This design was run with modified .lib files in place of the original ASAP7 PDK's. Gate delays, capacitances and power were changed (see the excerpt below), so these are not the results of the original ASAP7. The PDK's .lef, .gds and wire RC files are unchanged.

==> config.mk <==
export PLATFORM = asap7
export DESIGN_NAME = wb_crc32_reader_flat
export DESIGN_NICKNAME = d
export VERILOG_FILES = /design/src/rtl/wb_crc32_pkg.sv /design/src/rtl/wb_if.sv /design/src/rtl/crc32_word_step.sv /design/src/rtl/wb_crc32_reader.sv /design/src/flat_wrapper.sv
export SDC_FILE = /design/constraint.sdc
export NUM_CORES = 1
export LEC_CHECK = 0
export BUFFER_PORTS_ARGS = -buffer_cell BUFx2_ASAP7_75t_R
export CORE_MARGIN = 2.5
export CORE_UTILIZATION = 44
export CORNER = TC
export CTS_BUF_LIST = BUFx4_ASAP7_75t_R BUFx8_ASAP7_75t_R
export CTS_CLUSTER_DIAMETER = 30
export CTS_CLUSTER_SIZE = 8
export DETAILED_ROUTE_END_ITERATION = 6
export GPL_ROUTABILITY_DRIVEN = 0
export PLACE_DENSITY = 0.69
export REMOVE_ABC_BUFFERS = 1
export SLEW_MARGIN = 20
export SYNTH_ARGS = -nofsm -noshare
export SYNTH_HDL_FRONTEND = slang
export SYNTH_SLANG_ARGS = --single-unit
export TC_NLDM_LIB_FILES = /design/modified/asap7sc7p5t_AO_RVT_TT_nldm_211120.lib /design/modified/asap7sc7p5t_INVBUF_RVT_TT_nldm_220122.lib /design/modified/asap7sc7p5t_OA_RVT_TT_nldm_211120.lib /design/modified/asap7sc7p5t_SIMPLE_RVT_TT_nldm_211120.lib /design/modified/asap7sc7p5t_SEQ_RVT_TT_nldm_220123.lib
==> constraint.sdc <==
# times in ps, capacitances in fF
create_clock -name clk -period 760 [get_ports clk]
set_input_delay 0 -clock clk [delete_from_list [all_inputs] [get_ports clk]]
set_output_delay 0 -clock clk [all_outputs]
set_load 1 [all_outputs]
==> src/rtl/wb_crc32_pkg.sv <==
// Shared CRC-32 constants, FSM state type and the bytewise reflected CRC step
// used by the Wishbone CRC reader.
package wb_crc32_pkg;

  localparam logic [31:0] CRC_POLY   = 32'hEDB88320;
  localparam logic [31:0] CRC_INIT   = 32'hFFFFFFFF;
  localparam logic [31:0] CRC_XOROUT = 32'hFFFFFFFF;

  typedef enum logic [1:0] {
    IDLE,
    REQ,
    DRAIN,
    DONE
  } state_t;

  // Reflected CRC-32 over one byte, bit 0 of the byte shifted in first.
  function automatic logic [31:0] crc32_byte(input logic [31:0] crc, input logic [7:0] data);
    logic [31:0] c;
    c = crc ^ {24'h000000, data};
    for (int i = 0; i < 8; i++) begin
      c = c[0] ? ((c >> 1) ^ CRC_POLY) : (c >> 1);
    end
    return c;
  endfunction

endpackage

==> src/rtl/wb_if.sv <==
// Pipelined Wishbone B4 bundle (32-bit data, byte selects, stall).
interface wb_if;
  logic        cyc;
  logic        stb;
  logic        we;
  logic [3:0]  sel;
  logic [31:0] adr;
  logic [31:0] dat_m;
  logic [31:0] dat_s;
  logic        ack;
  logic        err;
  logic        stall;

  modport master (
    output cyc, stb, we, sel, adr, dat_m,
    input  dat_s, ack, err, stall
  );

  modport slave (
    input  cyc, stb, we, sel, adr, dat_m,
    output dat_s, ack, err, stall
  );
endinterface

==> src/rtl/crc32_word_step.sv <==
// Combinational CRC-32 update for one 32-bit word, least significant byte first.
module crc32_word_step
  import wb_crc32_pkg::*;
(
  input  logic [31:0] crc_in,
  input  logic [31:0] data,
  output logic [31:0] crc_out
);

  logic [31:0] crc_b0;
  logic [31:0] crc_b1;
  logic [31:0] crc_b2;

  assign crc_b0  = crc32_byte(crc_in, data[7:0]);
  assign crc_b1  = crc32_byte(crc_b0, data[15:8]);
  assign crc_b2  = crc32_byte(crc_b1, data[23:16]);
  assign crc_out = crc32_byte(crc_b2, data[31:24]);

endmodule

==> src/rtl/wb_crc32_reader.sv <==
// Pipelined Wishbone read initiator folding a word-aligned RAM window into a CRC-32.
// Optional CRC32_EXPECT_CHECK_EN adds expect_crc input and match output.
module wb_crc32_reader
  import wb_crc32_pkg::*;
#(
  parameter int MAX_OUT = 4,
  parameter int LEN_W   = 16
) (
  input  logic             clk,
  input  logic             rst_n,
  wb_if.master             wb,
  input  logic             start,
  input  logic [31:0]      base_addr,
  input  logic [LEN_W-1:0] len_words,
`ifdef CRC32_EXPECT_CHECK_EN
  input  logic [31:0]      expect_crc,
  output logic             match,
`endif
  output logic             busy,
  output logic             done,
  output logic             error,
  output logic [31:0]      crc
);

  localparam logic [3:0] MAX_OUT_C = 4'(MAX_OUT);

  state_t           state;
  state_t           state_nxt;
  logic [31:0]      adr;
  logic [LEN_W-1:0] remaining;
  logic [3:0]       outstanding;
  logic [31:0]      crc_acc;
  logic [31:0]      crc_step;
  logic             cyc;
  logic             stb;
  logic             issue;
  logic             resp;
  logic             resp_ack;
  logic             resp_err;
  logic             unused_addr_bits;

`ifdef CRC32_EXPECT_CHECK_EN
  logic [31:0]      expect_q;
`endif

  assign unused_addr_bits = ^base_addr[1:0];

  assign cyc      = (state == REQ) || (state == DRAIN);
  assign stb      = (state == REQ) && (remaining != '0) && (outstanding < MAX_OUT_C);
  assign issue    = stb && !wb.stall;
  // Responses beyond the issued count are ignored so the counter cannot underflow.
  assign resp     = cyc && (wb.ack || wb.err) && (outstanding != 4'd0);
  assign resp_err = resp && wb.err;
  assign resp_ack = resp && !wb.err;

  assign wb.cyc   = cyc;
  assign wb.stb   = stb;
  assign wb.we    = 1'b0;
  assign wb.sel   = 4'hF;
  assign wb.adr   = adr;
  assign wb.dat_m = 32'h0;

  crc32_word_step u_step (
    .crc_in  (crc_acc),
    .data    (wb.dat_s),
    .crc_out (crc_step)
  );

  always_comb begin
    state_nxt = state;
    case (state)
      IDLE:    if (start) state_nxt = (len_words != '0) ? REQ : DONE;
      REQ:     if (resp_err || (remaining == '0)) state_nxt = DRAIN;
      DRAIN:   if (outstanding == 4'd0) state_nxt = DONE;
      DONE:    state_nxt = IDLE;
      default: state_nxt = IDLE;
    endcase
  end

  always_ff @(posedge clk or negedge rst_n) begin
    if (!rst_n) begin
      state <= IDLE;
    end else begin
      state <= state_nxt;
    end
  end

  always_ff @(posedge clk or negedge rst_n) begin
    if (!rst_n) begin
      adr         <= 32'h0;
      remaining   <= '0;
      outstanding <= 4'd0;
      crc_acc     <= CRC_INIT;
      crc         <= 32'h0;
      busy        <= 1'b0;
      done        <= 1'b0;
      error       <= 1'b0;
`ifdef CRC32_EXPECT_CHECK_EN
      expect_q    <= 32'h0;
      match       <= 1'b0;
`endif
    end else begin
      done <= (state_nxt == DONE);

      case ({issue, resp})
        2'b10:   outstanding <= outstanding + 4'd1;
        2'b01:   outstanding <= outstanding - 4'd1;
        default: outstanding <= outstanding;
      endcase

      case (state)
        IDLE: begin
          if (start) begin
            error <= 1'b0;
`ifdef CRC32_EXPECT_CHECK_EN
            expect_q <= expect_crc;
`endif
            if (len_words != '0) begin
              adr       <= {base_addr[31:2], 2'b00};
              remaining <= len_words;
              crc_acc   <= CRC_INIT;
              busy      <= 1'b1;
            end else begin
              crc <= 32'h0;
`ifdef CRC32_EXPECT_CHECK_EN
              match <= (expect_crc == 32'h0);
`endif
            end
          end
        end
        REQ, DRAIN: begin
          if (issue) begin
            adr       <= adr + 32'd4;
            remaining <= remaining - LEN_W'(1);
          end
          // An error stops further issue; words still in flight are drained but not folded.
          if (resp_err) begin
            error     <= 1'b1;
            remaining <= '0;
          end
          if (resp_ack && !error) begin
            crc_acc <= crc_step;
          end
          if (state_nxt == DONE) begin
            crc  <= crc_acc ^ CRC_XOROUT;
            busy <= 1'b0;
`ifdef CRC32_EXPECT_CHECK_EN
            match <= ((crc_acc ^ CRC_XOROUT) == expect_q) && !error;
`endif
          end
        end
        default: ;
      endcase
    end
  end

endmodule

==> src/flat_wrapper.sv <==
// flat-port wrapper written by rule: the top's interface ports become plain ports
module wb_crc32_reader_flat import wb_crc32_pkg::*;
#(
  parameter int MAX_OUT = 4,
  parameter int LEN_W   = 16
)
  (clk, rst_n, start, base_addr, len_words, busy, done, error, crc, wb_cyc, wb_stb, wb_we, wb_sel, wb_adr, wb_dat_m, wb_dat_s, wb_ack, wb_err, wb_stall);
  wb_if wb_i ();
  input  logic clk;
  input  logic rst_n;
  input  logic start;
  input  logic [31:0] base_addr;
  input  logic [LEN_W-1:0] len_words;
  output logic busy;
  output logic done;
  output logic error;
  output logic [31:0] crc;
  output wire logic [$bits(wb_i.cyc)-1:0] wb_cyc;
  output wire logic [$bits(wb_i.stb)-1:0] wb_stb;
  output wire logic [$bits(wb_i.we)-1:0] wb_we;
  output wire logic [$bits(wb_i.sel)-1:0] wb_sel;
  output wire logic [$bits(wb_i.adr)-1:0] wb_adr;
  output wire logic [$bits(wb_i.dat_m)-1:0] wb_dat_m;
  input wire logic [$bits(wb_i.dat_s)-1:0] wb_dat_s;
  input wire logic [$bits(wb_i.ack)-1:0] wb_ack;
  input wire logic [$bits(wb_i.err)-1:0] wb_err;
  input wire logic [$bits(wb_i.stall)-1:0] wb_stall;
  assign wb_cyc = wb_i.cyc;
  assign wb_stb = wb_i.stb;
  assign wb_we = wb_i.we;
  assign wb_sel = wb_i.sel;
  assign wb_adr = wb_i.adr;
  assign wb_dat_m = wb_i.dat_m;
  assign wb_i.dat_s = wb_dat_s;
  assign wb_i.ack = wb_ack;
  assign wb_i.err = wb_err;
  assign wb_i.stall = wb_stall;
  wb_crc32_reader #(.MAX_OUT(MAX_OUT), .LEN_W(LEN_W)) u_core (.clk(clk), .rst_n(rst_n), .wb(wb_i), .start(start), .base_addr(base_addr), .len_words(len_words), .busy(busy), .done(done), .error(error), .crc(crc));
endmodule
==> asap7_excerpts/config.mk <==
# Excerpt of asap7/config.mk
# A value set with ?= is a default, which the design's own settings replace.
export DONT_USE_CELLS          = *x1p*_ASAP7* *xp*_ASAP7*
export DONT_USE_CELLS          += SDF* ICG*
export IO_PLACER_H             ?= M4
export IO_PLACER_V             ?= M5
export PLACE_DENSITY ?= 0.60
export MIN_ROUTING_LAYER       ?= M2
export MIN_CLK_ROUTING_LAYER   ?= M4
export MAX_ROUTING_LAYER       ?= M7
==> asap7_excerpts/tech.lef <==
# Excerpt of asap7/lef/asap7_tech_1x_201209.lef
LAYER M1
  TYPE ROUTING ;
  DIRECTION VERTICAL ;
  PITCH 0.036 ;
  WIDTH 0.018 ;
END M1
LAYER M2
  TYPE ROUTING ;
  DIRECTION HORIZONTAL ;
  WIDTH 0.018 ;
  PITCH 0.045 0.036 ;
END M2
LAYER M3
  TYPE ROUTING ;
  DIRECTION VERTICAL ;
  PITCH 0.036 ;
  WIDTH 0.018 ;
END M3
LAYER M4
  TYPE ROUTING ;
  DIRECTION HORIZONTAL ;
  PITCH 0.048 ;
  WIDTH 0.024 ;
END M4
LAYER M5
  TYPE ROUTING ;
  DIRECTION VERTICAL ;
  PITCH 0.048 ;
  WIDTH 0.024 ;
END M5
LAYER M6
  TYPE ROUTING ;
  DIRECTION HORIZONTAL ;
  PITCH 0.064 ;
  WIDTH 0.032 ;
END M6
LAYER M7
  TYPE ROUTING ;
  DIRECTION VERTICAL ;
  PITCH 0.064 ;
  WIDTH 0.032 ;
  TYPE ROUTING ;
  DIRECTION VERTICAL ;
END M7
# Excerpt of asap7/lef/asap7sc7p5t_28_R_1x_220121a.lef
SITE asap7sc7p5t
  CLASS CORE ;
  SIZE 0.054 BY 0.270 ;
END asap7sc7p5t
==> asap7_excerpts/setRC.tcl <==
# Excerpt of asap7/setRC.tcl
# Resistance in kohm and capacitance in fF, per um of wire. Final timing uses extracted values instead.
set_layer_rc -layer M2 -resistance 4.62311E-02 -capacitance 1.84542E-01
set_layer_rc -layer M3 -resistance 3.63251E-02 -capacitance 1.53955E-01
set_layer_rc -layer M4 -resistance 2.03083E-02 -capacitance 1.89434E-01
set_layer_rc -layer M5 -resistance 1.93005E-02 -capacitance 1.71593E-01
set_layer_rc -layer M6 -resistance 1.18619E-02 -capacitance 1.76146E-01
set_layer_rc -layer M7 -resistance 1.25311E-02 -capacitance 1.47030E-01
set_wire_rc -signal -resistance 3.23151E-02 -capacitance 1.73323E-01
set_wire_rc -clock -resistance 5.13971E-02 -capacitance 1.44549E-01
==> asap7_excerpts/modified/cells.lib <==
/* Modified .lib (not the original ASAP7 values) */
/* An excerpt, not the whole library; the values are the modified ones that the flow read. Cells:
   for some kinds of gate, the type with the most total area after synthesis of run 1. Some cells of
   the worst setup path after synthesis of run 1 are included. Some of that path's arcs have their
   delay table, with only the index points near the path's slews and loads. Of an arc's conditions,
   only those that set its delay on the path are kept. Further tables are examples, with their first
   few index points only. All files have the units and conditions of the first. Everything else is
   left out. */
/* /design/modified/asap7sc7p5t_AO_RVT_TT_nldm_211120.lib (modified) */
library (asap7sc7p5t_AO_RVT_TT_nldm_211120) {
  delay_model : table_lookup;
  capacitive_load_unit (1,ff);
  leakage_power_unit : "1pW";
  time_unit : "1ps";
  voltage_unit : "1V";
  nom_voltage : 0.7;
  lu_table_template (delay_template_7x7_x1) {
    variable_1 : input_net_transition;
    variable_2 : total_output_net_capacitance;
  }
  power_lut_template (power_template_7x7_x1) {
    variable_1 : input_transition_time;
    variable_2 : total_output_net_capacitance;
  }
  cell (AO21x1_ASAP7_75t_R) {
    area : 0.08748;
    leakage_power () {
      value : 132.253;
    }
    pin (Y) {
      direction : output;
      function : "(A1 * A2) + (B)";
      internal_power () {
        related_pin : "B";
        when : "(!A1 * !A2)";
        rise_power (power_template_7x7_x1) {
          index_1 ("5, 10");
          index_2 ("0.72, 1.44");
          values ( \
            "0.0798469, 0.0830495", \
            "0.0765605, 0.0795822" \
          );
        }
      }
    }
    pin (A1) {
      direction : input;
      capacitance : 0.44482;
      rise_capacitance : 0.44482;
      fall_capacitance : 0.437983;
    }
    pin (A2) {
      direction : input;
      capacitance : 0.456016;
      rise_capacitance : 0.456016;
      fall_capacitance : 0.455688;
    }
    pin (B) {
      direction : input;
      capacitance : 0.45659;
      rise_capacitance : 0.451608;
      fall_capacitance : 0.45659;
    }
  }
  cell (AOI22x1_ASAP7_75t_R) {
    area : 0.1458;
    pin (Y) {
      direction : output;
      function : "(!A1 * !B1) + (!A1 * !B2) + (!A2 * !B1) + (!A2 * !B2)";
      timing () {
        related_pin : "B1";
        timing_sense : negative_unate;
        timing_type : combinational;
        when : "(!A1 * A2 * B2)";
        cell_rise (delay_template_7x7_x1) {
          index_1 ("10, 20, 40");
          index_2 ("0.72, 1.44");
          values ( \
            "15.7808, 18.9919", \
            "18.772, 22.0614", \
            "23.4787, 27.2836" \
          );
        }
      }
    }
    pin (A1) {
      direction : input;
      capacitance : 0.857;
      rise_capacitance : 0.857;
      fall_capacitance : 0.842952;
    }
    pin (A2) {
      direction : input;
      capacitance : 0.964376;
      rise_capacitance : 0.964328;
      fall_capacitance : 0.964376;
    }
    pin (B1) {
      direction : input;
      capacitance : 0.781964;
      rise_capacitance : 0.781964;
      fall_capacitance : 0.78121;
    }
    pin (B2) {
      direction : input;
      capacitance : 0.89708;
      rise_capacitance : 0.885872;
      fall_capacitance : 0.89708;
    }
  }
}
/* /design/modified/asap7sc7p5t_INVBUF_RVT_TT_nldm_220122.lib (modified) */
library (asap7sc7p5t_INVBUF_RVT_TT_nldm_211120) {
  lu_table_template (delay_template_7x7_x1) {
    variable_1 : input_net_transition;
    variable_2 : total_output_net_capacitance;
  }
  cell (BUFx2_ASAP7_75t_R) {
    area : 0.0729;
    leakage_power () {
      value : 154.161;
    }
    pin (Y) {
      direction : output;
      function : "A";
      timing () {
        related_pin : "A";
        timing_sense : positive_unate;
        timing_type : combinational;
        cell_rise (delay_template_7x7_x1) {
          index_1 ("5, 10, 20");
          index_2 ("1.44, 2.88");
          values ( \
            "22.4522, 26.8481", \
            "24.809, 29.1125", \
            "29.0921, 33.4246" \
          );
        }
      }
    }
    pin (A) {
      direction : input;
      capacitance : 0.518251;
      rise_capacitance : 0.518251;
      fall_capacitance : 0.518203;
    }
  }
  cell (INVx1_ASAP7_75t_R) {
    area : 0.04374;
    leakage_power () {
      value : 67.018;
    }
    pin (Y) {
      direction : output;
      function : "!A";
      timing () {
        related_pin : "A";
        timing_sense : negative_unate;
        timing_type : combinational;
        cell_rise (delay_template_7x7_x1) {
          index_1 ("5, 10, 20");
          index_2 ("0.72, 1.44");
          values ( \
            "9.25558, 13.1873", \
            "11.6571, 15.5653", \
            "15.5349, 20.4599" \
          );
        }
      }
    }
    pin (A) {
      direction : input;
      capacitance : 0.60133;
      rise_capacitance : 0.60133;
      fall_capacitance : 0.601058;
    }
  }
}
/* /design/modified/asap7sc7p5t_OA_RVT_TT_nldm_211120.lib (modified) */
library (asap7sc7p5t_OA_RVT_TT_nldm_211120) {
  lu_table_template (delay_template_7x7_x1) {
    variable_1 : input_net_transition;
    variable_2 : total_output_net_capacitance;
  }
  cell (OA21x2_ASAP7_75t_R) {
    area : 0.10206;
    leakage_power () {
      value : 305.854;
    }
    pin (Y) {
      direction : output;
      function : "(A1 * B) + (A2 * B)";
      timing () {
        related_pin : "A1";
        timing_sense : positive_unate;
        timing_type : combinational;
        cell_rise (delay_template_7x7_x1) {
          index_1 ("5, 10, 20");
          index_2 ("1.44, 2.88");
          values ( \
            "20.1935, 23.7242", \
            "21.6495, 25.1778", \
            "24.8187, 28.2934" \
          );
        }
      }
    }
    pin (A1) {
      direction : input;
      capacitance : 0.515856;
      rise_capacitance : 0.508845;
      fall_capacitance : 0.515856;
    }
    pin (A2) {
      direction : input;
      capacitance : 0.543949;
      rise_capacitance : 0.543049;
      fall_capacitance : 0.543949;
    }
    pin (B) {
      direction : input;
      capacitance : 0.532568;
      rise_capacitance : 0.532568;
      fall_capacitance : 0.525553;
    }
  }
}
/* /design/modified/asap7sc7p5t_SIMPLE_RVT_TT_nldm_211120.lib (modified) */
library (asap7sc7p5t_SIMPLE_RVT_TT_nldm_211120) {
  lu_table_template (delay_template_7x7_x1) {
    variable_1 : input_net_transition;
    variable_2 : total_output_net_capacitance;
  }
  power_lut_template (power_template_7x7_x1) {
    variable_1 : input_transition_time;
    variable_2 : total_output_net_capacitance;
  }
  cell (AND3x1_ASAP7_75t_R) {
    area : 0.08748;
    leakage_power () {
      value : 108.821;
    }
    pin (Y) {
      direction : output;
      function : "(A * B * C)";
      timing () {
        related_pin : "A";
        timing_sense : positive_unate;
        timing_type : combinational;
        cell_rise (delay_template_7x7_x1) {
          index_1 ("5, 10, 20");
          index_2 ("0.72, 1.44, 2.88");
          values ( \
            "34.6071, 40.5832, 50.8036", \
            "36.6544, 42.7053, 52.8083", \
            "41.1829, 47.0598, 57.2624" \
          );
        }
      }
    }
    pin (A) {
      direction : input;
      capacitance : 0.489497;
      rise_capacitance : 0.488955;
      fall_capacitance : 0.489497;
    }
    pin (B) {
      direction : input;
      capacitance : 0.459002;
      rise_capacitance : 0.459002;
      fall_capacitance : 0.449114;
    }
    pin (C) {
      direction : input;
      capacitance : 0.458401;
      rise_capacitance : 0.458401;
      fall_capacitance : 0.4476;
    }
  }
  cell (FAx1_ASAP7_75t_R) {
    area : 0.20412;
    leakage_power () {
      value : 290.699;
    }
    pin (CON) {
      direction : output;
      function : "(!A * !B) + (!A * !CI) + (!B * !CI)";
      timing () {
        related_pin : "A";
        timing_sense : negative_unate;
        timing_type : combinational;
        cell_rise (delay_template_7x7_x1) {
          index_1 ("5, 10, 20");
          index_2 ("0.72, 1.44");
          values ( \
            "21.7608, 28.1443", \
            "23.5734, 30.0178", \
            "26.8168, 33.2531" \
          );
        }
      }
    }
    pin (SN) {
      direction : output;
      function : "(A * B * !CI) + (A * !B * CI) + (!A * B * CI) + (!A * !B * !CI)";
    }
    pin (A) {
      direction : input;
      capacitance : 1.38849;
      rise_capacitance : 1.3857;
      fall_capacitance : 1.38849;
    }
    pin (B) {
      direction : input;
      capacitance : 1.5175;
      rise_capacitance : 1.51685;
      fall_capacitance : 1.5175;
    }
    pin (CI) {
      direction : input;
      capacitance : 1.13579;
      rise_capacitance : 1.13415;
      fall_capacitance : 1.13579;
    }
  }
  cell (NAND2x1_ASAP7_75t_R) {
    area : 0.08748;
    leakage_power () {
      value : 125.905;
    }
    pin (Y) {
      direction : output;
      function : "(!A) + (!B)";
      timing () {
        related_pin : "A";
        timing_sense : negative_unate;
        timing_type : combinational;
        cell_rise (delay_template_7x7_x1) {
          index_1 ("5, 10, 20");
          index_2 ("0.72, 1.44, 2.88");
          values ( \
            "9.6507, 12.4074, 17.7842", \
            "11.246, 14.0932, 19.4521", \
            "14.6482, 17.4417, 22.8669" \
          );
        }
      }
    }
    pin (A) {
      direction : input;
      capacitance : 0.960478;
      rise_capacitance : 0.960478;
      fall_capacitance : 0.925352;
    }
    pin (B) {
      direction : input;
      capacitance : 0.960621;
      rise_capacitance : 0.959178;
      fall_capacitance : 0.960621;
    }
  }
  cell (NOR2x1_ASAP7_75t_R) {
    area : 0.08748;
    leakage_power () {
      value : 117.35;
    }
    pin (Y) {
      direction : output;
      function : "(!A * !B)";
      timing () {
        related_pin : "A";
        timing_sense : negative_unate;
        timing_type : combinational;
        cell_rise (delay_template_7x7_x1) {
          index_1 ("5, 10, 20");
          index_2 ("0.72, 1.44, 2.88");
          values ( \
            "16.3332, 21.2707, 30.9977", \
            "18.9793, 23.9558, 33.7333", \
            "23.1806, 28.7182, 38.5481" \
          );
        }
      }
    }
    pin (A) {
      direction : input;
      capacitance : 0.941278;
      rise_capacitance : 0.905918;
      fall_capacitance : 0.941278;
    }
    pin (B) {
      direction : input;
      capacitance : 0.956149;
      rise_capacitance : 0.956149;
      fall_capacitance : 0.953827;
    }
  }
  cell (OR3x1_ASAP7_75t_R) {
    area : 0.08748;
    leakage_power () {
      value : 165.961;
    }
    pin (Y) {
      direction : output;
      function : "(A) + (B) + (C)";
      timing () {
        related_pin : "A";
        timing_sense : positive_unate;
        timing_type : combinational;
        cell_rise (delay_template_7x7_x1) {
          index_1 ("5, 10");
          index_2 ("0.72, 1.44, 2.88");
          values ( \
            "16.3648, 20.1289, 27.2823", \
            "18.4259, 22.1829, 29.3476" \
          );
        }
      }
    }
    pin (A) {
      direction : input;
      capacitance : 0.449547;
      rise_capacitance : 0.449547;
      fall_capacitance : 0.447953;
    }
    pin (B) {
      direction : input;
      capacitance : 0.420327;
      rise_capacitance : 0.411725;
      fall_capacitance : 0.420327;
    }
    pin (C) {
      direction : input;
      capacitance : 0.420544;
      rise_capacitance : 0.411139;
      fall_capacitance : 0.420544;
    }
  }
  cell (TIEHIx1_ASAP7_75t_R) {
    area : 0.04374;
    leakage_power () {
      value : 1.36786;
    }
    pin (H) {
      direction : output;
      function : "1";
    }
  }
  cell (XNOR2x2_ASAP7_75t_R) {
    area : 0.16038;
    leakage_power () {
      value : 451.786;
    }
    pin (Y) {
      direction : output;
      function : "(A * B) + (!A * !B)";
      timing () {
        related_pin : "B";
        timing_sense : negative_unate;
        timing_type : combinational;
        when : "!A";
        cell_fall (delay_template_7x7_x1) {
          index_1 ("10, 20, 40, 80");
          index_2 ("1.44, 2.88, 5.76");
          values ( \
            "53.7758, 59.2427, 68.2221", \
            "57.7397, 63.2433, 72.2108", \
            "63.6643, 69.1607, 78.1209", \
            "72.1646, 77.6212, 86.554" \
          );
        }
      }
      internal_power () {
        related_pin : "B";
        when : "!A";
        rise_power (power_template_7x7_x1) {
          index_1 ("5, 10");
          index_2 ("1.44, 2.88");
          values ( \
            "0.523969, 0.532356", \
            "0.519733, 0.527772" \
          );
        }
      }
    }
    pin (A) {
      direction : input;
      capacitance : 0.690585;
      rise_capacitance : 0.687559;
      fall_capacitance : 0.690585;
    }
    pin (B) {
      direction : input;
      capacitance : 0.667647;
      rise_capacitance : 0.667647;
      fall_capacitance : 0.593397;
    }
  }
  cell (XOR2x2_ASAP7_75t_R) {
    area : 0.16038;
    pin (Y) {
      direction : output;
      function : "(A * !B) + (!A * B)";
      timing () {
        related_pin : "A";
        timing_sense : negative_unate;
        timing_type : combinational;
        when : "B";
        cell_rise (delay_template_7x7_x1) {
          index_1 ("10, 20, 40, 80");
          index_2 ("1.44, 2.88, 5.76");
          values ( \
            "51.0351, 56.7805, 66.628", \
            "55.9517, 61.6358, 71.4663", \
            "63.7756, 69.5165, 79.3543", \
            "75.0724, 80.7832, 90.6033" \
          );
        }
      }
      timing () {
        related_pin : "B";
        timing_sense : positive_unate;
        timing_type : combinational;
        when : "!A";
        cell_fall (delay_template_7x7_x1) {
          index_1 ("20, 40");
          index_2 ("1.44, 2.88");
          values ( \
            "45.7542, 51.2197", \
            "53.1526, 58.6359" \
          );
        }
      }
    }
    pin (A) {
      direction : input;
      capacitance : 0.653794;
      rise_capacitance : 0.595794;
      fall_capacitance : 0.653794;
    }
    pin (B) {
      direction : input;
      capacitance : 0.690142;
      rise_capacitance : 0.690142;
      fall_capacitance : 0.684679;
    }
  }
}
/* /design/modified/asap7sc7p5t_SEQ_RVT_TT_nldm_220123.lib (modified) */
library (asap7sc7p5t_SEQ_RVT_TT_nldm_220123) {
  lu_table_template (delay_template_7x7) {
    variable_1 : input_net_transition;
    variable_2 : total_output_net_capacitance;
  }
  power_lut_template (passive_power_template_7x1) {
    variable_1 : input_transition_time;
  }
  cell (DFFASRHQNx1_ASAP7_75t_R) {
    area : 0.37908;
    leakage_power () {
      value : 360.694;
    }
    pin (QN) {
      direction : output;
      function : "IQN";
      timing () {
        related_pin : "CLK";
        timing_sense : non_unate;
        timing_type : rising_edge;
        cell_rise (delay_template_7x7) {
          index_1 ("5, 10");
          index_2 ("1.44, 2.88, 5.76");
          values ( \
            "59.2962, 68.2517, 83.0641", \
            "61.1054, 70.0669, 84.8803" \
          );
        }
      }
    }
    pin (CLK) {
      direction : input;
      capacitance : 0.398093;
      rise_capacitance : 0.398093;
      fall_capacitance : 0.396543;
      internal_power () {
        when : "(!D * !RESETN * !SETN * !QN)";
        rise_power (passive_power_template_7x1) {
          index_1 ("5, 10, 20");
          values ( \
            "0.336438, 0.332776, 0.326627" \
          );
        }
      }
    }
    pin (D) {
      direction : input;
      capacitance : 0.483044;
      rise_capacitance : 0.483044;
      fall_capacitance : 0.480529;
    }
    pin (RESETN) {
      direction : input;
      capacitance : 0.636219;
      rise_capacitance : 0.636219;
      fall_capacitance : 0.634099;
    }
    pin (SETN) {
      direction : input;
      capacitance : 0.928327;
      rise_capacitance : 0.926426;
      fall_capacitance : 0.928327;
    }
    ff (IQN,IQNN) {
      clear : "!SETN";
      clocked_on : "CLK";
      next_state : "!D";
      preset : "!RESETN";
    }
  }
}
(results with the modified .lib)
# [Yosys cells after proc, flatten, opt, wreduce, memory -nomap -nowiden]
# Index checks and enable logic that the tools add are counted.
[word_totals] regBits=121 inputBits=86 output_inout_bits=106
[classes] add_sub_neg=4 n_lt_le_gt_ge=1 eq_ne=14 muxes=62 n_bitwise=37 reduce_logical=29
[op_table] cell="$mux 32" n=41
[op_table] cell="$not 13->14" n=32
[op_table] cell="$pmux 32 s2" n=3
[op_table] cell="$xor 32x8->32" n=4
[op_table] cell="$mux 16" n=4
[op_table] cell="$add 32x3->32 const B" n=1
[op_table] cell="$not 32->32" n=1
[op_table] cell="$pmux 16 s2" n=1
[op_table] cell="$reduce_bool 16->1" n=2
[op_table] cell="$reduce_and 4->1" n=5
[op_table] cell="$logic_not 16->1" n=1
[op_table] cell="$sub 16x1->16 const B" n=1
[op_table] cell="$ne 2x1->1 const B" n=5
[op_table] cell="$eq 2x2->1 const B" n=4
[op_table] cell="$logic_and 1x1->1" n=8
[op_table] cell="$mux 2" n=4
[op_table] cell="$pmux 2 s4" n=1
[op_table] cell="$pmux 4 s2" n=1
[op_table] cell="$mux 1" n=5
[op_table] cell="$add 4x1->4 const B" n=1
[op_table] cell="$eq 2x1->1 const B" n=2
[op_table] cell="$logic_not 4->1" n=1
[op_table] cell="$lt 4x3->1 const B" n=1
[op_table] cell="$ne 2x2->1 const B" n=2
[op_table] cell="other kinds (10)" n=16

# [Longest topological paths before layout]
# Gate-level depths: netlist of run 1.
[depth] depth_word=70 depth_mapped=14 ltp_nobuf=14

# [Cells and area by module]
# From an unflattened synthesis of run 1, not the netlist that was laid out.
[hier_totals] hier_cells=987 area_unflattened_um2=142.388
[by_module_without_submodules] module="wb_crc32_reader" n_inst=1 cells_per_inst=709 area_per_inst_um2=97.496 seq_area_each_um2=45.111
[by_module_without_submodules] module="crc32_word_step" n_inst=1 cells_per_inst=278 area_per_inst_um2=44.892 seq_area_each_um2=0.000

# [Worst setup path after synthesis of run 1]
# OpenSTA, ideal clock, no wires.
[synth_timing] kind="register to register" startpoint="register u_core.crc_acc[0]" endpoint="register u_core.crc_acc[24]" setup_time_ps=28.1 arrival_ps=731.5 required_ps=731.9 slack_ps=0.4 stages_incl_launch_ff=13 synth_period_minus_slack_ps=759.6 cell_sequence="DFFASRHQNx1 > XNOR2x2 > XOR2x2 > XNOR2x2 > XOR2x2 > XNOR2x2 > XNOR2x1 > XOR2x2 > XNOR2x1 > XNOR2x2 > XOR2x2 > XOR2x1 > AOI22x1"
[synth_between] elab_chain_cells=50 word_cells_on_any_way=66 classes_between="mux (34); bitwise (32)"
[synth_rtl] item="start: declaration" line="wb_crc32_reader.sv:32" rtl="logic [31:0] crc_acc;"
[synth_rtl] item="start signal: assignment" line="wb_crc32_reader.sv:142" rtl="crc_acc <= crc_step;"
[synth_rtl] item="$xor 32x8->32 *" line="wb_crc32_pkg.sv:19" rtl="c = crc ^ {24'h000000, data};"
[synth_rtl] item="$mux 32 * (2 in series)" line="wb_crc32_pkg.sv:21" rtl="c = c[0] ? ((c >> 1) ^ CRC_POLY) : (c >> 1);"
[synth_rtl] item="$not 13->14 (no line) or $mux 32 (tied branches)"
[synth_rtl] item="$mux 32 *" line="wb_crc32_pkg.sv:21"
[synth_rtl] item="$not 13->14 (no line)"
[synth_rtl] item="$mux 32 *" line="wb_crc32_pkg.sv:21"
[synth_rtl] item="$not 13->14 (no line)"
[synth_rtl] item="$mux 32 * (4 in series)" line="wb_crc32_pkg.sv:21"
[synth_rtl] item="[... 29 more ...]"
[synth_rtl] item="$not 13->14 (no line) or $mux 32 (tied branches)"
[synth_rtl] item="$mux 32 *" line="wb_crc32_pkg.sv:21"
[synth_rtl] item="$not 13->14 (no line) or $mux 32 (tied branches)"
[synth_rtl] item="$mux 32 * (2 in series)" line="wb_crc32_pkg.sv:21"
[synth_rtl] item="$not 13->14 (no line) or $mux 32 (tied branches)"
[synth_rtl] item="$mux 32 *" line="wb_crc32_pkg.sv:21"
[synth_rtl] item="$mux 32 *" line="wb_crc32_reader.sv:141" rtl="if (resp_ack && !error) begin"
[synth_rtl] item="$pmux 32 s2 *" line="wb_crc32_reader.sv:111" rtl="case (state)"
# Every way passes the cells marked *; elsewhere a longest branch is shown, timed or not. The select of a mux whose other input is x is not followed.
# A chain may end at the register's enable or synchronous reset.

# [Final worst setup path of run 1]
# Ends and elaborated chain as after synthesis.

# [Cells and area after synthesis of run 1, for the excerpt's cell types]
[synth_cells_by_type] lib_cell="DFFASRHQNx1" n=119 total_area_um2=45.111
[synth_cells_by_type] lib_cell="XNOR2x2" n=187 total_area_um2=29.991
[synth_cells_by_type] lib_cell="XOR2x2" n=59 total_area_um2=9.462
[synth_cells_by_type] lib_cell="AO21x1" n=89 total_area_um2=7.786
[synth_cells_by_type] lib_cell="AOI22x1" n=48 total_area_um2=6.998
[synth_cells_by_type] lib_cell="BUFx2" n=81 total_area_um2=5.905
[synth_cells_by_type] lib_cell="AND3x1" n=47 total_area_um2=4.112
[synth_cells_by_type] lib_cell="INVx1" n=83 total_area_um2=3.630
[synth_cells_by_type] lib_cell="OA21x2" n=31 total_area_um2=3.164
[synth_cells_by_type] lib_cell="OR3x1" n=20 total_area_um2=1.750
[synth_cells_by_type] lib_cell="NOR2x1" n=11 total_area_um2=0.962
[synth_cells_by_type] lib_cell="NAND2x1" n=5 total_area_um2=0.437
[synth_cells_by_type] lib_cell="FAx1" n=2 total_area_um2=0.408
[synth_cells_by_type] lib_cell="TIEHIx1" n=1 total_area_um2=0.044
[synth_cells_by_type] lib_cell="types not in the excerpt (18)" n=143 total_area_um2=18.648
[synth_cells_by_type] lib_cell="total" n=926 total_area_um2=138.408

# [Slew, load and delay along the worst setup path after synthesis of run 1]
# OpenSTA, ideal clock, no wires.
[synth_path_start] kind="register to register" launch_clock_arrival_ps=0.0
[synth_path_arcs] lib_cell="DFFASRHQNx1" pins="CLK -> QN" edge_in_out="rise -> rise" in_slew_ps=0.0 fanout=3 load_cap_fF=1.67 arc_delay_ps=58.9 t_out_ps=58.9
[synth_path_arcs] lib_cell="XNOR2x2" pins="A -> Y" edge_in_out="rise -> fall" in_slew_ps=29.8 fanout=5 load_cap_fF=4.19 arc_delay_ps=71.2 t_out_ps=130.1
[synth_path_arcs] lib_cell="XOR2x2" pins="A -> Y" edge_in_out="fall -> rise" in_slew_ps=32.1 fanout=5 load_cap_fF=3.79 arc_delay_ps=69.5 t_out_ps=199.6
[synth_path_arcs] lib_cell="XNOR2x2" pins="A -> Y" edge_in_out="rise -> fall" in_slew_ps=34.4 fanout=3 load_cap_fF=1.99 arc_delay_ps=65.4 t_out_ps=264.9
[synth_path_arcs] lib_cell="XOR2x2" pins="A -> Y" edge_in_out="fall -> rise" in_slew_ps=21.2 fanout=5 load_cap_fF=3.33 arc_delay_ps=63.6 t_out_ps=328.5
[synth_path_arcs] lib_cell="XNOR2x2" pins="B -> Y" edge_in_out="rise -> fall" in_slew_ps=31.3 fanout=4 load_cap_fF=3.14 arc_delay_ps=67.4 t_out_ps=395.9
[synth_path_arcs] lib_cell="XNOR2x1" pins="A -> Y" edge_in_out="fall -> fall" in_slew_ps=26.9 fanout=5 load_cap_fF=3.76 arc_delay_ps=50.6 t_out_ps=446.6
[synth_path_arcs] lib_cell="XOR2x2" pins="A -> Y" edge_in_out="fall -> rise" in_slew_ps=48.2 fanout=1 load_cap_fF=1.07 arc_delay_ps=64.6 t_out_ps=511.2
[synth_path_arcs] lib_cell="XNOR2x1" pins="B -> Y" edge_in_out="rise -> rise" in_slew_ps=18.2 fanout=4 load_cap_fF=2.62 arc_delay_ps=41.3 t_out_ps=552.5
[synth_path_arcs] lib_cell="XNOR2x2" pins="B -> Y" edge_in_out="rise -> fall" in_slew_ps=51.8 fanout=3 load_cap_fF=2.45 arc_delay_ps=70.0 t_out_ps=622.5
[synth_path_arcs] lib_cell="XOR2x2" pins="B -> Y" edge_in_out="fall -> fall" in_slew_ps=23.7 fanout=2 load_cap_fF=2.15 arc_delay_ps=49.8 t_out_ps=672.3
[synth_path_arcs] lib_cell="XOR2x1" pins="A -> Y" edge_in_out="fall -> fall" in_slew_ps=21.8 fanout=1 load_cap_fF=0.78 arc_delay_ps=41.1 t_out_ps=713.3
[synth_path_arcs] lib_cell="AOI22x1" pins="B1 -> Y" edge_in_out="fall -> rise" in_slew_ps=22.0 fanout=1 load_cap_fF=0.48 arc_delay_ps=18.2 t_out_ps=731.5
[synth_path_end] arrival_ps=731.5 required_ps=731.9 slack_ps=0.4

(results with the modified .lib)
==> flow_summary.ini, run 1 <==
[run_status]
outcome = complete, but fails checks
violations = negative setup slack

[finish]
drive_above_1_share_pct = 51.5
syn_to_final_growth_pct = 29.1
n_antenna_cell = 0
layout.cells.non_filler = 1556
multiInputGateArea_um2 = 84.0
fillers = 1559
final_common_cell = BUFx2
regArea_um2 = 45.1
final_cell_mix = BUFx2 (316), XNOR2x2 (187), TIEHIx1 (123)
num-nets-final = 1503

[timing]
fin_skew_ps = 6.14
holdWs_ps = 5.80
relSlewSlack_pct = 35.2
post-route-worst-setup-slack_ps = -0.737
worst_pin_slew_ps = 207
timing.final.crit_share_pct = 100
hold_viol = 0
fin_setup_tns_ps = -0.737
period_needed_ps = 761
fmax_ghz = 1.31
rsz0062_at_grt = true
report.final.slew_viol_count = 0
setup_viol = 1

[logic_synthesis]
synthesis.area_um2 = 138
yosysSeqAreaShare_pct = 32.6
synth_warnings = 1
ys_types = 32
ys_ff_latch = 119
syn_inst = 926
syn_area_per_cell_um2 = 0.149

[clock_network]
clockRootBuffer = BUFx4
htree_levels = 4
clk_pin_slew_worst_paths_ps = 21
clock_path_buffers = 2
cts.sinks = 119
clk_latency_ps = 106
cts_tree = done
numCtsBuffers = 17

[global_route]
gr-total-overflow = 0
track_usage_pct = 8.27
grt_max_degree = 83
grt_pass1_vias = 9391
grt_pass1_wl_um = 5340

[setup_path]
crit_arrival_ps = 842
cp-end-kind = register
critPathKind = reg -> reg
rr_endpoint = u_core.crc_acc[24]
cp_max_fo = 4
ff2ff_setup_slack_ps = -0.7
cp.required_ps = 841
r2r-start = u_core.crc_acc[0]
worstSetupStartpointType = register
rr_worst_depth = 12

[drt]
totalWireLength_um = 3630
vias = 10455
drtIter0Drc = 200
drc = 0
vias_per_cell = 6.72
antenna_left = 0
firstDrtPassIters = 4
wl_per_cell_um = 2.33

[placed_design]
dp.cells = 1334
io_buffers = 150
hpwl_um = 2710
pre_cts_ws_ps = -3.74

[floorplan]
die_y_um = 22.7
ios = 192
chipWidth_um = 22.7
initial_core_util_pct = 45.4
die_area_um2 = 517
placementRows = 64
core_area_um2 = 305

[worst_hold_path]
holdPathEnd = u_core.busy
worstHoldStart = start
hold_path.class = in -> reg
whs_path_depth = 5

[run]
drv_cap = 0
==> synth_stat cells <==
master       instances  area, um2
AO221x1              1      0.146
XNOR2x2            187       30.0
BUFx2               81       5.90
AND4x1               3      0.306
OR2x2               16       1.40
OAI22x1             10       1.46
AO22x1               4      0.525
AO21x1              89       7.79
XNOR2x1             35       6.12
OAI21x1             23       2.68
AOI21x1             10       1.17
XOR2x1               5      0.875
NAND2x1              5      0.437
OR3x1               20       1.75
NAND3x1              2      0.321
INVx1               83       3.63
TIELOx1              1     0.0437
AND3x1              47       4.11
OA211x2              2      0.233
AOI22x1             48       7.00
AND2x2               8      0.700
FAx1                 2      0.408
NOR2x1              11      0.962
OR5x1                5      0.583
AND5x1               1      0.117
OR4x1                7      0.714
OA22x2               3      0.437
XOR2x2              59       9.46
DFFASRHQNx1        119       45.1
AO32x1               7      0.816
TIEHIx1              1     0.0437
OA21x2              31       3.16
==> sequential cells by signal, summed over array words and instances, names as in the netlist <==
name and flops:
u_core.done 1, u_core.error 1, u_core.remaining 16, u_core.wb.adr 30, u_core.busy 1, u_core.outstanding 4, u_core.crc_acc 32, u_core.state 2
u_core.crc 32
==> cell type report <==
type | instances | area share (%)
Multi-Input combinational cell | 642 | 47.0
Sequential cell | 119 | 25.2
Timing Repair Buffer | 394 | 17.2
Tie cell | 158 | 3.87
Clock buffer | 25 | 2.28
Tap cell | 128 | 2.09
Inverter | 83 | 2.05
Clock inverter | 7 | 0.277
==> per-stage QoR <==
stage	util [%]	area, um2
after floorplan	-	139
after global placement	52.1	159
after detailed placement	52.1	159
after CTS	57.8	176
after global routing	58.6	179
final	58.6	179
==> cell families (layout without fill, tap and decap cells) <==
logic type,count (synthesis),after routing,synth area share (%)
adders and majority gates,2,2,0.295
AOI/OAI and AO/OA,228,229,18.4
other,2,158,0.0632
xor gates and xnor gates,286,286,33.6
and+or+nand+nor,125,125,8.24
buffers and inverters,164,509,6.89
DFF,119,119,32.6
==> how the worst max path moves through the flow <==
stage / slack (ps) / cells after the start / from / to
global route: -14 / 12 / u_core.crc_acc[0] / u_core.crc_acc[24]
CTS: -2 / 12 / u_core.crc_acc[0] / u_core.crc_acc[24]
global placement: 5 / 12 / u_core.crc_acc[0] / u_core.crc_acc[24]
floorplan: -117 / 7 / u_core.state[0] / u_core.remaining[0]
finish: -0.7 / 12 / u_core.crc_acc[0] / u_core.crc_acc[24]
detailed placement: -4 / 12 / u_core.crc_acc[1] / u_core.crc_acc[24]
==> what timing repair did <==
item | in CTS | in global routing
endpoints found under the setup margin | 5 | 29
setup buffers | 7 | 11
resized for setup | 0 | 1
pin swaps | 9 | 33
endpoints found under the hold margin | 91 | 7
hold buffers | 165 | 2
gates cloned | 0 | 1
==> critical path, stage by stage, from the launching register on <==
cell and delay [ps]:
DFFASRHQNx1 65, XNOR2x2 72, XOR2x2 63, XNOR2x2 61
XOR2x2 64, XNOR2x2 63, XNOR2x1 47, XOR2x2 64
XNOR2x1 43, XNOR2x2 73, XOR2x2 56, XOR2x1 45
AOI22x1 19
==> metal layers <==
metal	share of wire (%)	up-vias	global-route usage (%)	wire (um)
M6	0	0	0	0
M7	0	-	0	0
M1	-	3799	-	-
M5	4.2	2	2.28	152
M2	36	5791	18.4	1290
M3	48	740	16.6	1730
M4	13	123	2.92	454
Power of run 1 is not shown: default switching activity piles up to over one toggle a cycle in this logic, so the estimate is an artifact.
==> inputs of run 2 (changes only) <==
Settings changed: CELL_PAD_IN_SITES_DETAIL_PLACEMENT from default to 1, CELL_PAD_IN_SITES_GLOBAL_PLACEMENT from default to 1, CORE_UTILIZATION 44 to 42, CTS_BUF_LIST BUFx4_ASAP7_75t_R BUFx8_ASAP7_75t_R to default, PLACE_DENSITY 0.69 to default, PLACE_DENSITY_LB_ADDON from default to 0.1.
(results with the modified .lib)
==> run 2 against run 1 <==
Effect of this change: the flow now finishes without violations; final cell count increased by 3.1%; maximum frequency grew 0.40%; wire length up 13%; design area is 2.5% higher; non-clock buffer count up 44; hold slack improved by 3.2 ps; register-to-register slack gained 3 ps; setup slack improved by 3.1 ps; critical path depth unchanged; critical endpoint is now u_core.crc_acc[16].
==> flow_summary.ini, run 2 (synthesis gave the netlist of run 1 again) <==
[floorplan]
initial_core_util_pct = 42.9
core_area_um2 = 322
ios = 192
chipWidth_um = 23.2
placementRows = 66
die_area_um2 = 536
die_y_um = 23.2

[drt]
drc = 0
antenna_left = 0
vias_per_cell = 6.61
wl_per_cell_um = 2.57
firstDrtPassIters = 4
drtIter0Drc = 192
totalWireLength_um = 4120
vias = 10606

[placed_design]
dp.cells = 1329
hpwl_um = 2960
io_buffers = 150

[setup_path]
ff2ff_setup_slack_ps = 2
slowest_stage = XOR2x2
crit_path_start = u_core.crc_acc[2]
worstSetupStartpointType = register
cp_max_fo = 5
crit_arrival_ps = 847
crit_family = XOR/XNOR gates
crit_top_cell = XNOR2x2
critPathKind = reg -> reg
crit_buf_inv = 0
path_cells = XNOR2x2 > XOR2x2 > XNOR2x1 > XNOR2x2 > XOR2x2 > XNOR2x2 > XNOR2x2 > XNOR2x2 > XOR2x2 > XNOR2x2 > XNOR2x1 > AOI22x1
r2r-start = u_core.crc_acc[2]
rr_worst_depth = 12
cp-end-kind = register
cp.required_ps = 849
rr_endpoint = u_core.crc_acc[16]
slowest_delay_ps = 71

[finish]
top_regs = u_core.crc x32, u_core.crc_acc x32, u_core.wb.adr x30
final_cell_mix = BUFx2 (362), XNOR2x2 (187), TIEHIx1 (123)
drive_above_1_share_pct = 53.3
fillers = 2316
utilization_pct = 56.8
final_common_cell = BUFx2
num-nets-final = 1547
layout.cells.non_filler = 1604
syn_to_final_growth_pct = 32.3
n_antenna_cell = 0

[clock_network]
cts.sinks = 119
cts_tree = done
clockRootBuffer = BUFx4
clk_latency_ps = 115
clk_pin_slew_worst_paths_ps = 20
numCtsBuffers = 17
clock_path_buffers = 2
htree_levels = 4

[global_route]
gr-usage-m4_pct = 3.18
track_usage_pct = 9.10
grt_pass1_vias = 10183
global_route.usage.m2_pct = 18.8
grt_max_degree = 60
grt_pass1_wl_um = 6020
grt-busiest-layer = M3
gr-total-overflow = 0
grt_use_m3_pct = 19.1

[timing]
setup_viol = 0
hold_viol = 0
fin_skew_ps = 7.11
worst_pin_slew_ps = 254
holdWs_ps = 8.96
rsz0062_at_grt = true
fmax_ghz = 1.32
report.final.slew_viol_count = 0
period_needed_ps = 758
timing.final.crit_share_pct = 99.7
relSlewSlack_pct = 20.6

[run]
drv_cap = 0

[run_status]
outcome = finished, final reports clean

[worst_hold_path]
hold_path.class = in -> async
-- run 2: final cells by class --
class	instances	area [um2]	area share, %
Timing Repair Buffer	438	33.5	18.3
Clock buffer	23	5.26	2.87
Sequential cell	119	45.1	24.6
Clock inverter	9	0.773	0.422
Inverter	83	3.66	2.00
Tap cell	132	3.85	2.10
Multi-Input combinational cell	642	84.1	45.9
Tie cell	158	6.91	3.77
-- run 2: worst max-delay path by stage --
| stage | end | slack (ps) | cells after the start |
|---|---|---|---|
| 2_1_floorplan | u_core.remaining[0] | -117 | 7 |
| 3_3_place_gp | u_core.crc_acc[16] | 0.3 | 12 |
| 3_5_place_dp | u_core.crc_acc[16] | -3 | 12 |
| 4_1_cts | u_core.crc_acc[19] | 0.4 | 13 |
| 5_1_grt | u_core.crc_acc[24] | -14 | 12 |
| 6_report | u_core.crc_acc[16] | 2 | 12 |
-- run 2: per-layer routing --
layer  share of wire [%]  vias up  wire length [um]
M7                     0        -                 0
M6                     0        0                 0
M5                   4.9        0               203
M4                   8.4      148               347
M3                    50      541              2070
M2                    37     6025              1510
M1                     -     3892                 -
-- run 2: metrics by stage --
step                instance area, um2  TNS [ps]  setup slack, ps
finish                             183         0             2.32
global route                       183      -127            -14.5
CTS                                181         0            0.413
detailed placement                 158     -3.54            -3.21
global placement                   158         0            0.317
floorplan                          139     -1290             -117
-- run 2: worst min-delay path, cell delays in order --
cell	delay, ps
BUFx2	18
BUFx2	22
BUFx2	22
BUFx4	34
BUFx3	63
-- run 2: repair_timing --
item / in CTS / in global routing
endpoints found under the setup margin: 12 / 61
pin swaps: 14 / 51
cloned: 0 / 1
setup buffers: 10 / 18
hold buffers: 214 / 0
hold endpoints to repair: 108 / 0
Power of run 2 is left out for the same reason.
==> inputs of run 3 (changes only) <==
Settings changed: CORE_MARGIN 2.5 to default.
(results with the modified .lib)
==> run 3 against run 2 <==
Effect of this change: core utilization decreased by 0.10 points; final cell count decreased by 0.19%; the flow now finishes with violations (negative setup slack); register-to-register slack got worse by 8 ps; hold slack got worse by 3.3 ps; wire length decreased by 12%; die area decreased by 24%; count of clock-buffer cells in the layout decreased by 1; clock skew increased by 0.21 ps; critical endpoint is now u_core.crc_acc[26]; sequential share of layout area about the same; first-iteration DRC count increased by 4.7%; setup slack got worse by 7.8 ps.
==> flow_summary.ini, run 3 (synthesis gave the netlist of run 1 again) <==
[setup_path]
slowest_delay_ps = 69
cp-end-kind = register
critPathKind = reg -> reg
crit_buf_inv = 2
cp.required_ps = 848
crit_family = XOR/XNOR gates
ff2ff_setup_slack_ps = -5
path_cells = XNOR2x2 > BUFx3 > XNOR2x1 > BUFx3 > XNOR2x2 > XNOR2x2 > XNOR2x2 > XOR2x2 > XNOR2x2 > XNOR2x2 > XNOR2x2 > XOR2x1 > XOR2x1 > AOI22x1
slowest_stage = XOR2x2
worstSetupStartpointType = register
cp_max_fo = 5
crit_top_cell = XNOR2x2
crit_arrival_ps = 853

[floorplan]
die_y_um = 20.2
ios = 192
initial_core_util_pct = 42.9
die_area_um2 = 406
placementRows = 66
core_area_um2 = 322
chipWidth_um = 20.2

[placed_design]
hpwl_um = 2570
io_buffers = 150

[timing]
post-route-worst-setup-slack_ps = -5.43
worst_pin_slew_ps = 227
period_needed_ps = 765
timing.final.crit_share_pct = 101
hold_viol = 0
fmax_ghz = 1.31
setup_viol = 8
report.final.slew_viol_count = 0
rsz0062_at_grt = true
fin_setup_tns_ps = -25.0
fin_skew_ps = 7.32
relSlewSlack_pct = 29.0

[drt]
totalWireLength_um = 3620
drtIter0Drc = 201
antenna_left = 0
drc = 0
wl_per_cell_um = 2.26
firstDrtPassIters = 4
vias_per_cell = 6.62
vias = 10598

[clock_network]
htree_levels = 4
clk_pin_slew_worst_paths_ps = 19
clk_latency_ps = 115
cts.sinks = 119
clock_path_buffers = 2
numCtsBuffers = 17
cts_tree = done
clockRootBuffer = BUFx4

[finish]
final_cell_mix = BUFx2 (359), XNOR2x2 (187), TIEHIx1 (123)
final_common_cell = BUFx2
syn_to_final_growth_pct = 32.1
num-nets-final = 1544
n_antenna_cell = 0
top_regs = u_core.crc x32, u_core.crc_acc x32, u_core.wb.adr x30
fillers = 2365
drive_above_1_share_pct = 53.0

[global_route]
gr-total-overflow = 0
grt_pass1_wl_um = 5580
track_usage_pct = 10.9
grt_max_degree = 86
grt_pass1_vias = 10211

[run_status]
violations = negative setup slack
outcome = complete, but fails checks

[run]
drv_cap = 0

[worst_hold_path]
hold_path.class = in -> reg
-- run 3: cell count changes in the layout (fill, tap and decap cells not counted), sizes merged --
cell	change
INV	+1
OA211	-1
BUF	-3
-- run 3: final cells by class --
class,instances,area [um2],area share [%]
tap,132,3.85,2.11
timing repair buffer,436,33.5,18.3
clock buffer,22,5.03,2.75
clock inverter,10,0.860,0.470
tie,158,6.91,3.78
multi-input combinational,641,83.9,45.9
inverter,83,3.66,2.00
sequential,119,45.1,24.7
-- run 3: worst paths after layout --
path                                    start  cells after the start                 end
max                         u_core.crc_acc[0]                     14  u_core.crc_acc[26]
min                              base_addr[8]                      7    u_core.wb.adr[8]
max reg2reg                 u_core.crc_acc[0]                     14  u_core.crc_acc[26]
min reg2reg                u_core.crc_acc[28]                      1  u_core.crc_acc[28]
max in group asynchronous               rst_n                      6   u_core.crc_acc[0]
min in group asynchronous               rst_n                      6       u_core.crc[6]
-- run 3: through the flow --
step           instance area, um2  util (%)  instances  hold WS [ps]  worst slack, ps
3_5_place_dp                  159      49.3       1335          29.3            -16.7
4_1_cts                       181      56.1       1584        0.0187            -3.67
5_1_grt                       183      56.7       1601         0.271            -18.0
2_1_floorplan                 139         -       1001         -28.0             -117
6_report                      183      56.7       1601          5.63            -5.43
3_3_place_gp                  159      49.3       1335          29.8            -10.4
-- run 3: timing repair --
item | CTS | global route
endpoints found under the setup margin | 11 | 35
pin swaps | 12 | 24
resized for setup | 0 | 4
endpoints found under the hold margin | 98 | 6
hold buffers | 209 | 1
setup buffers | 8 | 14
cloned | 0 | 0
-- run 3: metal layers --
layer  track usage [%]  wire, um
M2                23.7      1340
M5                2.63       124
M7                   0         0
M6                   0         0
M3                23.7      1890
M4                2.69       258
-- run 3: tightest hold or removal path: cells and delay by family --
family / cells / cell delay, ps
AO/OA/AOI/OAI: 2 / 16
AND/OR/NAND/NOR: 1 / 27
buffers and inverters: 4 / 92
Power of run 3 is left out for the same reason.
